## config.mk

```make
export PLATFORM = ihp-sg13g2
export DESIGN_NAME = instr_fetch_unit_flat
export DESIGN_NICKNAME = d
export VERILOG_FILES = /design/src/rtl/instr_fetch_unit_if.sv /design/src/rtl/instr_fetch_unit.sv /design/src/flat_wrapper.sv
export SDC_FILE = /design/constraint.sdc
export NUM_CORES = 1
export LEC_CHECK = 0
export BUFFER_PORTS_ARGS = -buffer_cell sg13g2_buf_4
export CAP_MARGIN = 20
export CORE_UTILIZATION = 30
export DETAILED_ROUTE_END_ITERATION = 8
export GPL_ROUTABILITY_DRIVEN = 0
export GPL_TIMING_DRIVEN = 0
export SETUP_SLACK_MARGIN = 0.4
export SYNTH_ARGS = -nofsm -noshare
export SYNTH_HDL_FRONTEND = slang
export SYNTH_SLANG_ARGS = --single-unit
export TNS_END_PERCENT = 50
```

## constraint.sdc

```tcl
create_clock -name clk -period 1.61 [get_ports clk]
set_input_delay 0.483 -clock clk [delete_from_list [all_inputs] [get_ports clk]]
set_output_delay 0.483 -clock clk [all_outputs]
set_load 0.02 [all_outputs]
```

## src/rtl/instr_fetch_unit_if.sv

```systemverilog
// Bundle between the fetch unit, the byte-wide instruction memory and the core.
// The fetch unit is the master: it issues memory requests and presents instructions.
interface instr_fetch_unit_if #(
    parameter int ADDR_W = 13
);
    logic              mem_req;
    logic [ADDR_W-1:0] mem_addr;
    logic              mem_ack;
    logic [7:0]        mem_rdata;
    logic              redirect;
    logic [ADDR_W-1:0] redirect_pc;
    logic              inst_valid;
    logic              inst_ready;
    logic [31:0]       inst_data;
    logic [ADDR_W-1:0] inst_pc;
    logic              misalign_err;

    modport master (
        output mem_req, mem_addr, inst_valid, inst_data, inst_pc, misalign_err,
        input  mem_ack, mem_rdata, redirect, redirect_pc, inst_ready
    );

    modport slave (
        input  mem_req, mem_addr, inst_valid, inst_data, inst_pc, misalign_err,
        output mem_ack, mem_rdata, redirect, redirect_pc, inst_ready
    );
endinterface

```

## src/rtl/instr_fetch_unit.sv

```systemverilog
// Byte-serial instruction fetch with a small prefetch FIFO and redirect support.
// State | meaning: IDLE | waiting for FIFO room / no error; FETCH | reading bytes; PUSH | word into FIFO
module instr_fetch_unit #(
    parameter int                 ADDR_W     = 13,
    parameter int                 FIFO_DEPTH = 2,
    parameter logic [ADDR_W-1:0]  RESET_PC   = '0
) (
    input  logic                clk,
    input  logic                rst,
    instr_fetch_unit_if.master  bus
);
    localparam int PTR_W = $clog2(FIFO_DEPTH);
    localparam int CNT_W = PTR_W + 1;

    typedef enum logic [1:0] {IDLE, FETCH, PUSH} state_t;

    state_t            r_state;
    logic [ADDR_W-1:0] r_fetch_pc;
    logic [1:0]        r_byte_idx;
    logic [31:0]       r_word;
    logic              r_misalign;
    logic [31:0]       r_fifo_data [FIFO_DEPTH];
    logic [ADDR_W-1:0] r_fifo_pc   [FIFO_DEPTH];
    logic [PTR_W-1:0]  r_wr_ptr;
    logic [PTR_W-1:0]  r_rd_ptr;
    logic [CNT_W-1:0]  r_count;

    logic              w_push;
    logic              w_pop;
    logic              w_full;
    logic [CNT_W-1:0]  w_count_next;

    assign w_full = (r_count == CNT_W'(FIFO_DEPTH));
    assign w_push = (r_state == PUSH);
    assign w_pop  = (r_count != '0) && bus.inst_ready;

    always_comb begin
        w_count_next = r_count;
        case ({w_push, w_pop})
            2'b10:   w_count_next = r_count + CNT_W'(1);
            2'b01:   w_count_next = r_count - CNT_W'(1);
            default: w_count_next = r_count;
        endcase
    end

    always_ff @(posedge clk) begin
        if (!rst) begin
            r_state    <= IDLE;
            r_fetch_pc <= RESET_PC;
            r_byte_idx <= '0;
            r_word     <= '0;
            r_misalign <= 1'b0;
            r_wr_ptr   <= '0;
            r_rd_ptr   <= '0;
            r_count    <= '0;
            for (int i = 0; i < FIFO_DEPTH; i++) begin
                r_fifo_data[i] <= '0;
                r_fifo_pc[i]   <= '0;
            end
        end else if (bus.redirect) begin
            // Flush wins over any push, pop or memory ack in the same cycle
            r_state    <= IDLE;
            r_fetch_pc <= bus.redirect_pc;
            r_byte_idx <= '0;
            r_word     <= '0;
            r_misalign <= |bus.redirect_pc[1:0];
            r_wr_ptr   <= '0;
            r_rd_ptr   <= '0;
            r_count    <= '0;
        end else begin
            r_count <= w_count_next;
            if (w_pop) begin
                r_rd_ptr <= r_rd_ptr + PTR_W'(1);
            end
            case (r_state)
                IDLE: begin
                    if (!w_full && !r_misalign) begin
                        r_state <= FETCH;
                    end
                end
                FETCH: begin
                    if (bus.mem_ack) begin
                        r_word[{r_byte_idx, 3'b000} +: 8] <= bus.mem_rdata;
                        r_byte_idx <= r_byte_idx + 2'd1;
                        if (r_byte_idx == 2'd3) begin
                            r_state <= PUSH;
                        end
                    end
                end
                PUSH: begin
                    r_fifo_data[r_wr_ptr] <= r_word;
                    r_fifo_pc[r_wr_ptr]   <= r_fetch_pc;
                    r_wr_ptr   <= r_wr_ptr + PTR_W'(1);
                    r_fetch_pc <= r_fetch_pc + ADDR_W'(4);
                    r_byte_idx <= '0;
                    r_state    <= (w_count_next == CNT_W'(FIFO_DEPTH)) ? IDLE : FETCH;
                end
                default: r_state <= IDLE;
            endcase
        end
    end

    assign bus.mem_req      = (r_state == FETCH);
    assign bus.mem_addr     = r_fetch_pc + ADDR_W'(r_byte_idx);
    assign bus.inst_valid   = (r_count != '0);
    assign bus.inst_data    = r_fifo_data[r_rd_ptr];
    assign bus.inst_pc      = r_fifo_pc[r_rd_ptr];
    assign bus.misalign_err = r_misalign;
endmodule

```

## src/flat_wrapper.sv

```systemverilog
// flat-port wrapper written by rule: the top's interface ports become plain ports
module instr_fetch_unit_flat 
#(
    parameter int                 ADDR_W     = 13,
    parameter int                 FIFO_DEPTH = 2,
    parameter logic [ADDR_W-1:0]  RESET_PC   = '0
)
  (clk, rst, bus_mem_req, bus_mem_addr, bus_inst_valid, bus_inst_data, bus_inst_pc, bus_misalign_err, bus_mem_ack, bus_mem_rdata, bus_redirect, bus_redirect_pc, bus_inst_ready);
  instr_fetch_unit_if #(.ADDR_W(ADDR_W)) bus_i ();
  input  logic clk;
  input  logic rst;
  output wire logic [$bits(bus_i.mem_req)-1:0] bus_mem_req;
  output wire logic [$bits(bus_i.mem_addr)-1:0] bus_mem_addr;
  output wire logic [$bits(bus_i.inst_valid)-1:0] bus_inst_valid;
  output wire logic [$bits(bus_i.inst_data)-1:0] bus_inst_data;
  output wire logic [$bits(bus_i.inst_pc)-1:0] bus_inst_pc;
  output wire logic [$bits(bus_i.misalign_err)-1:0] bus_misalign_err;
  input wire logic [$bits(bus_i.mem_ack)-1:0] bus_mem_ack;
  input wire logic [$bits(bus_i.mem_rdata)-1:0] bus_mem_rdata;
  input wire logic [$bits(bus_i.redirect)-1:0] bus_redirect;
  input wire logic [$bits(bus_i.redirect_pc)-1:0] bus_redirect_pc;
  input wire logic [$bits(bus_i.inst_ready)-1:0] bus_inst_ready;
  assign bus_mem_req = bus_i.mem_req;
  assign bus_mem_addr = bus_i.mem_addr;
  assign bus_inst_valid = bus_i.inst_valid;
  assign bus_inst_data = bus_i.inst_data;
  assign bus_inst_pc = bus_i.inst_pc;
  assign bus_misalign_err = bus_i.misalign_err;
  assign bus_i.mem_ack = bus_mem_ack;
  assign bus_i.mem_rdata = bus_mem_rdata;
  assign bus_i.redirect = bus_redirect;
  assign bus_i.redirect_pc = bus_redirect_pc;
  assign bus_i.inst_ready = bus_inst_ready;
  instr_fetch_unit #(.ADDR_W(ADDR_W), .FIFO_DEPTH(FIFO_DEPTH), .RESET_PC(RESET_PC)) u_core (.clk(clk), .rst(rst), .bus(bus_i));
endmodule
```

==> out/summary.txt, run 1 <==
Fill count - 2516
FF-to-FF path depth - 22
Seq cells post-synth - 145
Worst-path fanout max - 4
Crit path cell chain - buf_8 > nand4_1 > buf_4 > nor3_2 > buf_1 > buf_1 > buf_1 > buf_1 > buf_1 > buf_1 > buf_1 > buf_1 > buf_1 > buf_2 > buf_1 > buf_1 > buf_1 > buf_1 > buf_1 > buf_1 > xnor2_1 > o21ai_1
Multi-input gate area - 5588 um^2
H-tree levels - 5
Core Rows - 55
P&R area growth vs syn - 47.89%
CP bufs+invs - 18
Cell variety after synth - 35
Starting density of the core - 30.68%
Endpoints failing hold - 0
Drt pass-1 iters - 5
FF/Latch Area - 7123 um^2
Reg2reg start - u_core.r_fetch_pc[5]
Initial antenna violation count - 0
Most frequent cells in the layout - nand2_1, tiehi, dfrbpq_1, o21ai_1, buf_8
Hpwl dp - 23120 um
Worst-Skew Late Latency - 0.38 ns
Slowest library cell on the worst path - dfrbpq_2
Largest net degree at the start of global routing - 17
Final setup viols - 24
Violated checks - max-fanout violations, negative setup slack
Final nets - 1183
Share of post-route cells with drive strength above 1 - 29.49%
Fin crit share - 124.0%
Synth warn - 1
Max-slew violations - 0
DR DRC count - 0
Worst hold start - u_core.r_fifo_data[1][6]
Post-synthesis cell count - 774
Maximum clock frequency - 500.8 MHz
Hold Path End - u_core.r_fifo_data[1][6]
Worst slew margin - 87.62%
Seq/Total Area, Yosys - 52.61%
CTS tree - built
Total die area - 61090 um^2
Status - complete, but fails checks
Die width - 247.2 um
Critical path's top delay family - buffers and inverters
Top cells by area, synth - dfrbpq_1, nand2_1, o21ai_1
I/O Buffers - 83
Hold path depth - 2
Root Buffer - buf_8
Flop2flop setup slack - -0.39 ns
Cells after DPL - 1050
Tmin final - 1.997 ns
Number of CTS-inserted buffers - 49
Biggest area consumer among synthesized cells - dfrbpq_1
R2r endpoint - u_core.r_fetch_pc[11]
Tightest Pin Transition - 0.3104 ns
Antenna-violating nets left - 0
Height of the die - 247.2 um
DRT iter0 DRCs - 311
Top cell type's share of synthesized area - 52.61%
Avg Cell Area, Syn - 17.45 um^2
DR vias/cell - 5.370
Final hold slack - 0.2891 ns
Max-fanout violation count - 1
Startpoint types - flop
Clk sinks - 145
CP Capture Type - flop
Synth Cell Area - 13500 um^2
Hold WC Path Type - flop to flop
IO Count - 87
Remaining Overflow, GRT - 0
Crit-path most repeated cell - buf_1
Leading cell type in the layout, fill and taps excluded - nand2_1
Core box area - 44010 um^2
Clk_skew - 0.01497 ns
Required @ worst endpoint - 1.84 ns
Maxcap violations - 0
Total power divided by cell area - 479.9 nW/um^2
Post-CTS Hold Buffers - 0
Routed WL per cell - 27.02 um
First-pass GRT wire length - 46720 um
Global Route Usage Sum - 6.773%
CTS clk-pin slew, worst paths - 0.03 ns
Setup CP Type - flop to flop
Worst vdd rail ir drop - 14970 uV
Total negative slack - -3.104 ns
Final Non-Filler Cells - 1170
ANT cells - 0
Total wire length - 31610 um
CTS max path bufs - 3
CP max stage delay - 0.18 ns
LEAKAGE - 1692 nW
RSZ-0062 raised after global routing - true
Stages on worst setup path - 22
Vias post-DR - 6283
Vias in the first global route - 6515
Tap Cells - 0
Slack of the critical path - -0.3868 ns
Worst EP arrival - 2.23 ns
[timing repair]
action                                  4_1_cts  5_1_grt
setup buffers                                34       22
endpoints found under the setup margin      189      138
resized for setup                           142       68
pin swaps                                    20       27
[layout make-up]
type | instances | share of cell area (%)
tie cells | 145 | 5.270
multi-input cells | 551 | 27.98
clock inverters | 15 | 0.4089
repair buffers | 188 | 15.46
clock buffers | 49 | 7.532
flip-flops and latches | 145 | 35.67
plain buffers | 68 | 7.414
inverters | 9 | 0.2635
[kinds of logic after synthesis]
family | count (synthesis) | share of synthesized area [%]
compound gates | 156 | 11.21
xor+xnor | 27 | 2.902
buf+inv | 77 | 7.955
flops | 145 | 52.61
mux | 47 | 6.316
other cells | 1 | 0.05375
simple gates | 321 | 18.96
[how the worst max path moves through the flow]
| stage | to | from |
|---|---|---|
| floorplan | bus_mem_addr[12] | u_core.r_fetch_pc[5] |
| global placement | bus_inst_data[6] | flop |
| detailed placement | u_core.r_fifo_data[0][3] | bus_redirect |
| CTS | bus_mem_addr[7] | u_core.r_byte_idx[0] |
| global route | u_core.r_fetch_pc[11] | u_core.r_fetch_pc[5] |
| finish | u_core.r_fetch_pc[11] | u_core.r_fetch_pc[5] |
[worst min-delay path, stage by stage, from the launching register on]
cell and delay [ns]:
dfrbpq_1 0.17, nand2_1 0.04, o21ai_1 0.05
[layer usage]
layer	up-vias	global-route usage [%]	wire length [um]
Metal1	3307	-	-
Metal2	2839	16.35	16610
Metal3	131	11.18	14180
Metal4	6	0.07830	801
Metal5	-	0	18
[per-stage QoR]
stage	power [mW]	util, %	area (um^2)	setup slack [ns]
2_1_floorplan	5.146	-	14890	0.2451
6_report	9.584	45.38	19970	-0.3868
3_3_place_gp	5.263	36.57	16090	0.08052
4_1_cts	9.583	43.74	19250	-0.2825
5_1_grt	9.818	45.38	19970	-0.5160
3_5_place_dp	5.280	37.37	16450	-0.5299
[Yosys cell counts]
cell type	number
a21oi_1	31
a21oi_2	16
a221oi_1	1
a22oi_1	3
and2_1	6
and3_1	1
and4_1	2
buf_1	22
buf_2	7
buf_4	12
buf_8	26
dfrbpq_1	145
dlygate4sd1_1	1
inv_1	9
mux2_1	47
nand2_1	231
nand2_2	1
nand2b_1	27
nand2b_2	1
nand3_1	4
nand3b_1	1
nand4_1	2
nor2_1	16
nor2_2	1
nor2b_1	6
nor3_1	6
nor3_2	6
nor4_1	4
nor4_2	1
o21ai_1	105
or2_1	4
or2_2	1
tiehi	1
xnor2_1	20
xor2_1	7
[sequential cells by signal, indices dropped and copies added (netlist names), named ones only]
register,cells
u_core.r_rd_ptr,1
u_core.r_count,2
u_core.r_wr_ptr,1
u_core.r_byte_idx,2
u_core.bus.misalign_err,1
u_core.r_fifo_data,64
u_core.r_word,32
u_core.r_state,2
u_core.r_fifo_pc,26
u_core.r_fetch_pc,13
[report_power, final]
part,switching [mW],internal (mW)
Clock,1.32,2.97
Combinational,0.208,0.152
Sequential,0.0128,4.91
Total,1.55,8.04
Note: power is estimated with default switching activity, not from simulation.
==> run 2, diff against run 1 <==
--- a/config.mk
+++ b/config.mk
@@ -11,7 +11,6 @@
 export DETAILED_ROUTE_END_ITERATION = 8
 export GPL_ROUTABILITY_DRIVEN = 0
 export GPL_TIMING_DRIVEN = 0
-export SETUP_SLACK_MARGIN = 0.4
 export SYNTH_ARGS = -nofsm -noshare
 export SYNTH_HDL_FRONTEND = slang
 export SYNTH_SLANG_ARGS = --single-unit
==> constraint.sdc (replaced) <==
create_clock -name clk -period 2.1 [get_ports clk]
set_input_delay 0.63 -clock clk [delete_from_list [all_inputs] [get_ports clk]]
set_output_delay 0.63 -clock clk [all_outputs]
set_load 0.02 [all_outputs]
==> run 2 against run 1 <==
Effect of this change: the flow finishes with violations (max-fanout violations); hold slack gained 0.0011 ns; fmax down 3.0%; highest routed layer is now Metal4; count of clock-buffer cells in the layout unchanged; sequential power fell by 24%; register-to-register slack gained 0.43 ns; cell area down 9.9%; setup slack improved by 0.43 ns; critical path depth did not move; die area unchanged; critical endpoint unchanged; via count shrank 3.5%; first-iteration DRC count rose by 2.9%; sequential share of layout area rose by 3.8 points.
==> out/summary.txt, run 2 (synthesized netlist as in run 1, its figures left out) <==
Status - complete, but fails checks
Violated checks - max-fanout violations
Final nets - 1151 (-2.7%)
Final Non-Filler Cells - 1138 (-2.7%)
Required @ worst endpoint - 2.34 ns (+0.50 ns)
Maxcap violations - 0 (unchanged)
Vias in the first global route - 6311 (-3.1%)
Starting density of the core - 30.68% (unchanged)
Antenna-violating nets left - 0 (unchanged)
FF-to-FF path depth - 22 (unchanged)
I/O Buffers - 83 (unchanged)
Crit path cell chain - buf_8 > nand4_1 > buf_4 > nor3_2 > buf_1 > buf_1 > buf_1 > buf_1 > buf_1 > buf_1 > buf_1 > buf_1 > buf_1 > buf_1 > buf_1 > buf_1 > buf_1 > buf_1 > buf_1 > buf_1 > xnor2_1 > o21ai_1
CP Capture Type - flop
DR vias/cell - 5.330 (-0.74%)
Share of post-route cells with drive strength above 1 - 19.33% (-10 points)
CP max stage delay - 0.18 ns (about the same)
Metal4 WL - 983 um (+23%)
P&R area growth vs syn - 33.22%
Tightest Pin Transition - 0.4162 ns (+0.1059 ns)
CTS clk-pin slew, worst paths - 0.03 ns (about the same)
Biggest register - u_core.r_fifo_data
Fin crit share - 98.07% (-26 points)
Tap Cells - 0 (unchanged)
Total die area - 61090 um^2 (unchanged)
Number of CTS-inserted buffers - 49 (unchanged)
Vias post-DR - 6066 (-3.5%)
Dpl cell area - 16110 um^2 (-2.1%)
R2r endpoint - u_core.r_fetch_pc[11]
Endpoints failing hold - 0 (unchanged)
Hpwl dp - 22090 um (-4.5%)
Max-slew violations - 0 (unchanged)
Die width - 247.2 um (unchanged)
Worst slew margin - 83.40% (-4.2 points)
Max-fanout violation count - 1 (unchanged)
Hold WC Path Type - flop to flop
Total power divided by cell area - 405.9 nW/um^2 (-15%)
Worst-path fanout max - 6 (+2)
Hold path depth - 2 (unchanged)
Slowest library cell on the worst path - dfrbpq_1
Tmin final - 2.059 ns (+0.06270 ns)
Crit-path most repeated cell - buf_1
Worst EP arrival - 2.30 ns (+0.07 ns)
Clk_skew - 0.006296 ns (-0.008675 ns)
Worst-Skew Late Latency - 0.37 ns (about the same)
Worst hold start - u_core.r_fifo_data[1][29]
Post-CTS Hold Buffers - 0 (unchanged)
LEAKAGE - 1752 nW (+3.5%)
Largest net degree at the start of global routing - 17 (unchanged)
Final Power - 7.301 mW (-24%)
Wire length on Metal2 - 15380 um (-7.4%)
Final setup viols - 0 (-100%)
Hold Path End - u_core.r_fifo_data[1][29]
Initial antenna violation count - 0 (unchanged)
Max reg flops - 64 (unchanged)
Startpoint types - flop
Core Rows - 55 (unchanged)
Routed WL per cell - 25.75 um (-4.7%)
H-tree levels - 5 (unchanged)
Cells after DPL - 1050 (unchanged)
Most frequent cells in the layout - nand2_1, tiehi, dfrbpq_1, o21ai_1, buf_4
Height of the die - 247.2 um (unchanged)
Leading cell type in the layout, fill and taps excluded - nand2_1
ANT cells - 0 (unchanged)
Setup CP Type - flop to flop
IO Count - 87 (unchanged)
Core box area - 44010 um^2 (unchanged)
CTS tree - built
Total wire length - 29310 um (-7.3%)
Fill count - 2683 (+6.6%)
Biggest regs - u_core.r_fifo_data: 64 flops, u_core.r_word: 32 flops, u_core.r_fifo_pc: 26 flops
Flop2flop setup slack - 0.04 ns (+0.43 ns)
DR WL Metal3 - 12940 um (-8.8%)
DR DRC count - 0 (unchanged)
Remaining Overflow, GRT - 0 (unchanged)
Clk sinks - 145 (unchanged)
CTS max path bufs - 3 (unchanged)
Pre-CTS setup slack - -0.01955 ns (+0.5104 ns)
DRT iter0 DRCs - 320 (+2.9%)
Finished Cell Area - 17990 um^2 (-9.9%)
Root Buffer - buf_8
Reg2reg start - u_core.r_fetch_pc[6]
Maximum clock frequency - 485.6 MHz (-3.0%)
First-pass GRT wire length - 44290 um (-5.2%)
Final hold slack - 0.2902 ns (+0.001055 ns)
Worst vdd rail ir drop - 7196 uV (-52%)
Global Route Usage Sum - 6.370% (-0.40 points)
Drt pass-1 iters - 4 (-1)
Slack of the critical path - 0.04051 ns (+0.4273 ns)
## run 2: changes by cell type in the layout (fill, tap and decap cells not counted), sizes merged
| cell | change |
|---|---|
| buf | -32 |
## run 2: worst max-delay path by stage
stage	from	to	depth (start not counted)
finish	u_core.r_fetch_pc[6]	u_core.r_fetch_pc[11]	22
global route	u_core.r_fetch_pc[4]	u_core.r_fetch_pc[11]	22
floorplan	u_core.r_fetch_pc[4]	bus_mem_addr[12]	6
detailed placement	rst	u_core.r_fifo_data[1][20]	9
CTS	u_core.r_fetch_pc[2]	bus_mem_addr[12]	6
global placement	u_core.r_fetch_pc[0]	bus_mem_addr[7]	6
## run 2: final cells by class
cell class | count | area (um^2) | share of cell area [%]
Sequential cell | 145 | 7109 | 39.52
Multi-Input combinational cell | 551 | 5325 | 29.60
Timing Repair Buffer | 157 | 1820 | 10.12
Clock buffer | 49 | 1504 | 8.362
Tie cell | 145 | 1052 | 5.850
Buffer | 67 | 1047 | 5.820
Clock inverter | 15 | 81.65 | 0.4539
Inverter | 9 | 48.99 | 0.2723
## run 2: what timing repair did
item / CTS / global route
endpoints found under the setup margin: 42 / 39
hold endpoints to repair: 0 / 0
gates resized for setup: 11 / 19
setup buffers: 3 / 22
pin swaps: 3 / 6
## run 2: through the flow
stage                     util [%]  setup TNS, ns
final                        40.87              0
after CTS                    40.35              0
after global routing         40.87        -0.2337
after floorplan                  -              0
after detailed placement     36.60        -0.1652
after global placement       35.79              0
## run 2: report_power, final
group | internal (mW) | switching (mW) | total [mW]
clock network | 2.28 | 1.00 | 3.28
registers | 3.77 | 0.00908 | 3.77
logic | 0.0979 | 0.149 | 0.247
total | 6.14 | 1.16 | 7.30
## run 2: worst max-delay path, delay by kind of cell (launching register included)
family                 cells  cell delay (ns)
buffers and inverters     18             1.34
AO/OA/AOI/OAI              1             0.08
flip-flops                 1             0.18
AND/OR/NAND/NOR            2             0.26
XOR/XNOR                   1             0.06
## run 2: per-layer routing
layer   global-route usage, %  vias to the layer above  share of wire [%]
Metal1                      -                     3238                  -
Metal2                  15.79                     2727                 52
Metal3                  10.25                      101                 44
Metal4                      0                        0                3.4
Metal5                      0                        -                  0
==> run 3, diff against run 2 <==
==> constraint.sdc (replaced) <==
create_clock -name clk -period 2.3 [get_ports clk]
set_input_delay 0.69 -clock clk [delete_from_list [all_inputs] [get_ports clk]]
set_output_delay 0.69 -clock clk [all_outputs]
set_load 0.02 [all_outputs]
==> run 3 against run 2 <==
Effect of this change: the flow still finishes with violations (max-fanout violations); sequential cell count unchanged; combinational power down 11%; hold slack about the same; setup slack better by 0.058 ns.
==> out/summary.txt, run 3 (synthesized netlist as in run 1, its figures left out) <==
Status - complete, but fails checks
Violated checks - max-fanout violations
DR vias/cell - 5.321 (-0.18%)
Worst vdd rail ir drop - 16110 uV (+120%)
Max reg flops - 64 (unchanged)
Worst hold start - u_core.r_fifo_data[1][29]
Worst slew margin - 83.43% (about the same)
FF/Latch Area - 7103 um^2 (about the same)
Total wire length - 28790 um (-1.8%)
Max-slew violations - 0 (unchanged)
Hpwl dp - 22090 um (unchanged)
Remaining Overflow, GRT - 0 (unchanged)
IO Count - 87 (unchanged)
Biggest register - u_core.r_fifo_data
Post-CTS Hold Buffers - 0 (unchanged)
CP max stage delay - 0.22 ns (+0.04 ns)
First-pass GRT wire length - 44240 um (-0.12%)
Fin crit share - 95.71%
Height of the die - 247.2 um (unchanged)
Die width - 247.2 um (unchanged)
ANT cells - 0 (unchanged)
P&R area growth vs syn - 31.30%
Fill count - 2698 (+0.56%)
CTS tree - built
R2r endpoint - u_core.r_fifo_pc[1][0]
CP Capture Type - output pin
Clk_skew - 0.006403 ns (+0.0001071 ns)
Routed WL per cell - 25.80 um (+0.19%)
Global Route Usage Sum - 6.362% (-0.0078 points)
Root Buffer - buf_8
DR WL Metal3 - 12870 um (-0.57%)
Core Rows - 55 (unchanged)
CTS max path bufs - 3 (unchanged)
Worst-path fanout max - 8 (+2)
FF-to-FF path depth - 10 (-55%)
Startpoint types - flop
Worst-Skew Late Latency - 0.37 ns (about the same)
Hold path depth - 2 (unchanged)
Wire length on Metal2 - 15210 um (-1.1%)
Crit path cell chain - buf_8 > buf_4 > a22oi_1 > nor4_2 > buf_1 > and2_1 > xor2_1 > buf_4
Tap Cells - 0 (unchanged)
Drt pass-1 iters - 4 (unchanged)
CTS clk-pin slew, worst paths - 0.03 ns (about the same)
I/O Buffers - 83 (unchanged)
Multi-input gate area - 5322 um^2 (about the same)
Vias post-DR - 5938 (-2.1%)
Required @ worst endpoint - 1.61 ns (-0.73 ns)
Share of post-route cells with drive strength above 1 - 18.91% (-0.43 points)
Crit-path most repeated cell - buf_4
Metal4 WL - 711 um (-28%)
Initial antenna violation count - 0 (unchanged)
Worst EP arrival - 1.51 ns (-0.79 ns)
Endpoints failing hold - 0 (unchanged)
Starting density of the core - 30.68% (unchanged)
Final setup viols - 0 (unchanged)
Slowest library cell on the worst path - nor4_2
Final nets - 1129 (-1.9%)
LEAKAGE - 1761 nW (+0.53%)
Core box area - 44010 um^2 (unchanged)
Number of CTS-inserted buffers - 49 (unchanged)
Tightest Pin Transition - 0.4155 ns (-0.0006871 ns)
Reg2reg start - u_core.r_state[1]
DRT iter0 DRCs - 263 (-18%)
Final Power - 6.652 mW (-8.9%)
DR DRC count - 0 (unchanged)
Flop2flop setup slack - 0.59 ns (+0.55 ns)
H-tree levels - 5 (unchanged)
Biggest regs - u_core.r_fifo_data: 64 flops, u_core.r_word: 32 flops, u_core.r_fifo_pc: 26 flops
Maxcap violations - 0 (unchanged)
Largest net degree at the start of global routing - 17 (unchanged)
Tmin final - 2.201 ns
Max-fanout violation count - 1 (unchanged)
Total die area - 61090 um^2 (unchanged)
Clk sinks - 145 (unchanged)
Most frequent cells in the layout - nand2_1, dfrbpq_1, tiehi, o21ai_1, buf_4
Vias in the first global route - 6310 (-0.016%)
Total negative slack - 0 ns (unchanged)
Hold Path End - u_core.r_fifo_data[1][29]
Antenna-violating nets left - 0 (unchanged)
Hold WC Path Type - flop to flop
Maximum clock frequency - 454.3 MHz
Leading cell type in the layout, fill and taps excluded - nand2_1
Total power divided by cell area - 375.2 nW/um^2 (-7.6%)
Setup CP Type - flop to output pin
==> run 3: cell count changes in the layout (fill, tap and decap cells not counted) <==
cell / change
buf_1: -17
buf_16: -1
buf_2: +1
buf_4: -3
buf_8: -2
dfrbpq_1: +3
dfrbpq_2: -3
nor2_1: +1
nor2_2: -1
==> run 3: how the worst max path moves through the flow <==
| stage | end | slack (ns) | startpoint |
|---|---|---|---|
| after CTS | bus_inst_data[22] | 0.04 | flop |
| after global routing | bus_mem_addr[6] | -0.0003 | u_core.r_byte_idx[0] |
| final | bus_mem_addr[6] | 0.1 | u_core.r_byte_idx[0] |
| after global placement | bus_mem_addr[7] | 0.56 | u_core.r_fetch_pc[0] |
| after floorplan | bus_mem_addr[12] | 0.72 | u_core.r_fetch_pc[4] |
| after detailed placement | u_core.r_fifo_data[1][20] | 0.12 | rst |
==> run 3: final cells by class <==
cell class                 count  share of cell area, %
buffer                        68                  5.782
clock buffer                  49                  8.484
clock inverter                15                 0.4605
inverter                       9                 0.2763
multi-input combinational    551                  30.02
sequential                   145                  40.07
tie                          145                  5.936
timing repair buffer         134                  8.976
==> run 3: where the power goes <==
part	switching [mW]	internal (mW)
Clock	0.908	2.08
Combinational	0.135	0.0843
Sequential	0.00744	3.44
Total	1.05	5.60
==> run 3: routing by layer <==
| layer | track usage [%] | up-vias | part of all wire, % |
|---|---|---|---|
| Metal1 | - | 3193 | - |
| Metal2 | 15.76 | 2667 | 53 |
| Metal3 | 10.24 | 78 | 45 |
| Metal4 | 0 | 0 | 2.5 |
| Metal5 | 0 | - | 0 |
==> run 3: what timing repair did <==
action	in CTS	in global routing
setup endpoints to repair	31	26
pin swaps	1	2
setup buffers	0	2
resized for setup	5	3
==> run 3: through the flow <==
stage / area (um^2) / util [%] / setup WS (ns) / hold slack, ns / std cells
CTS: 17700 / 40.23 / 0.03502 / 0.2890 / 1114
floorplan: 14550 / - / 0.7228 / 0.2719 / 918
global route: 17730 / 40.28 / -0.0003364 / 0.3003 / 1116
global placement: 15750 / 35.79 / 0.5587 / 0.2810 / 1001
finish: 17730 / 40.28 / 0.09859 / 0.2904 / 1116
detailed placement: 16110 / 36.60 / 0.1205 / 0.2859 / 1050
==> run 3: worst max-delay path: cells and delay by family (launching register included) <==
kind	cells	cell delay (ns)
xor+xnor	1	0.10
flops	1	0.19
compound gates	1	0.14
buf+inv	4	0.41
simple gates	2	0.31
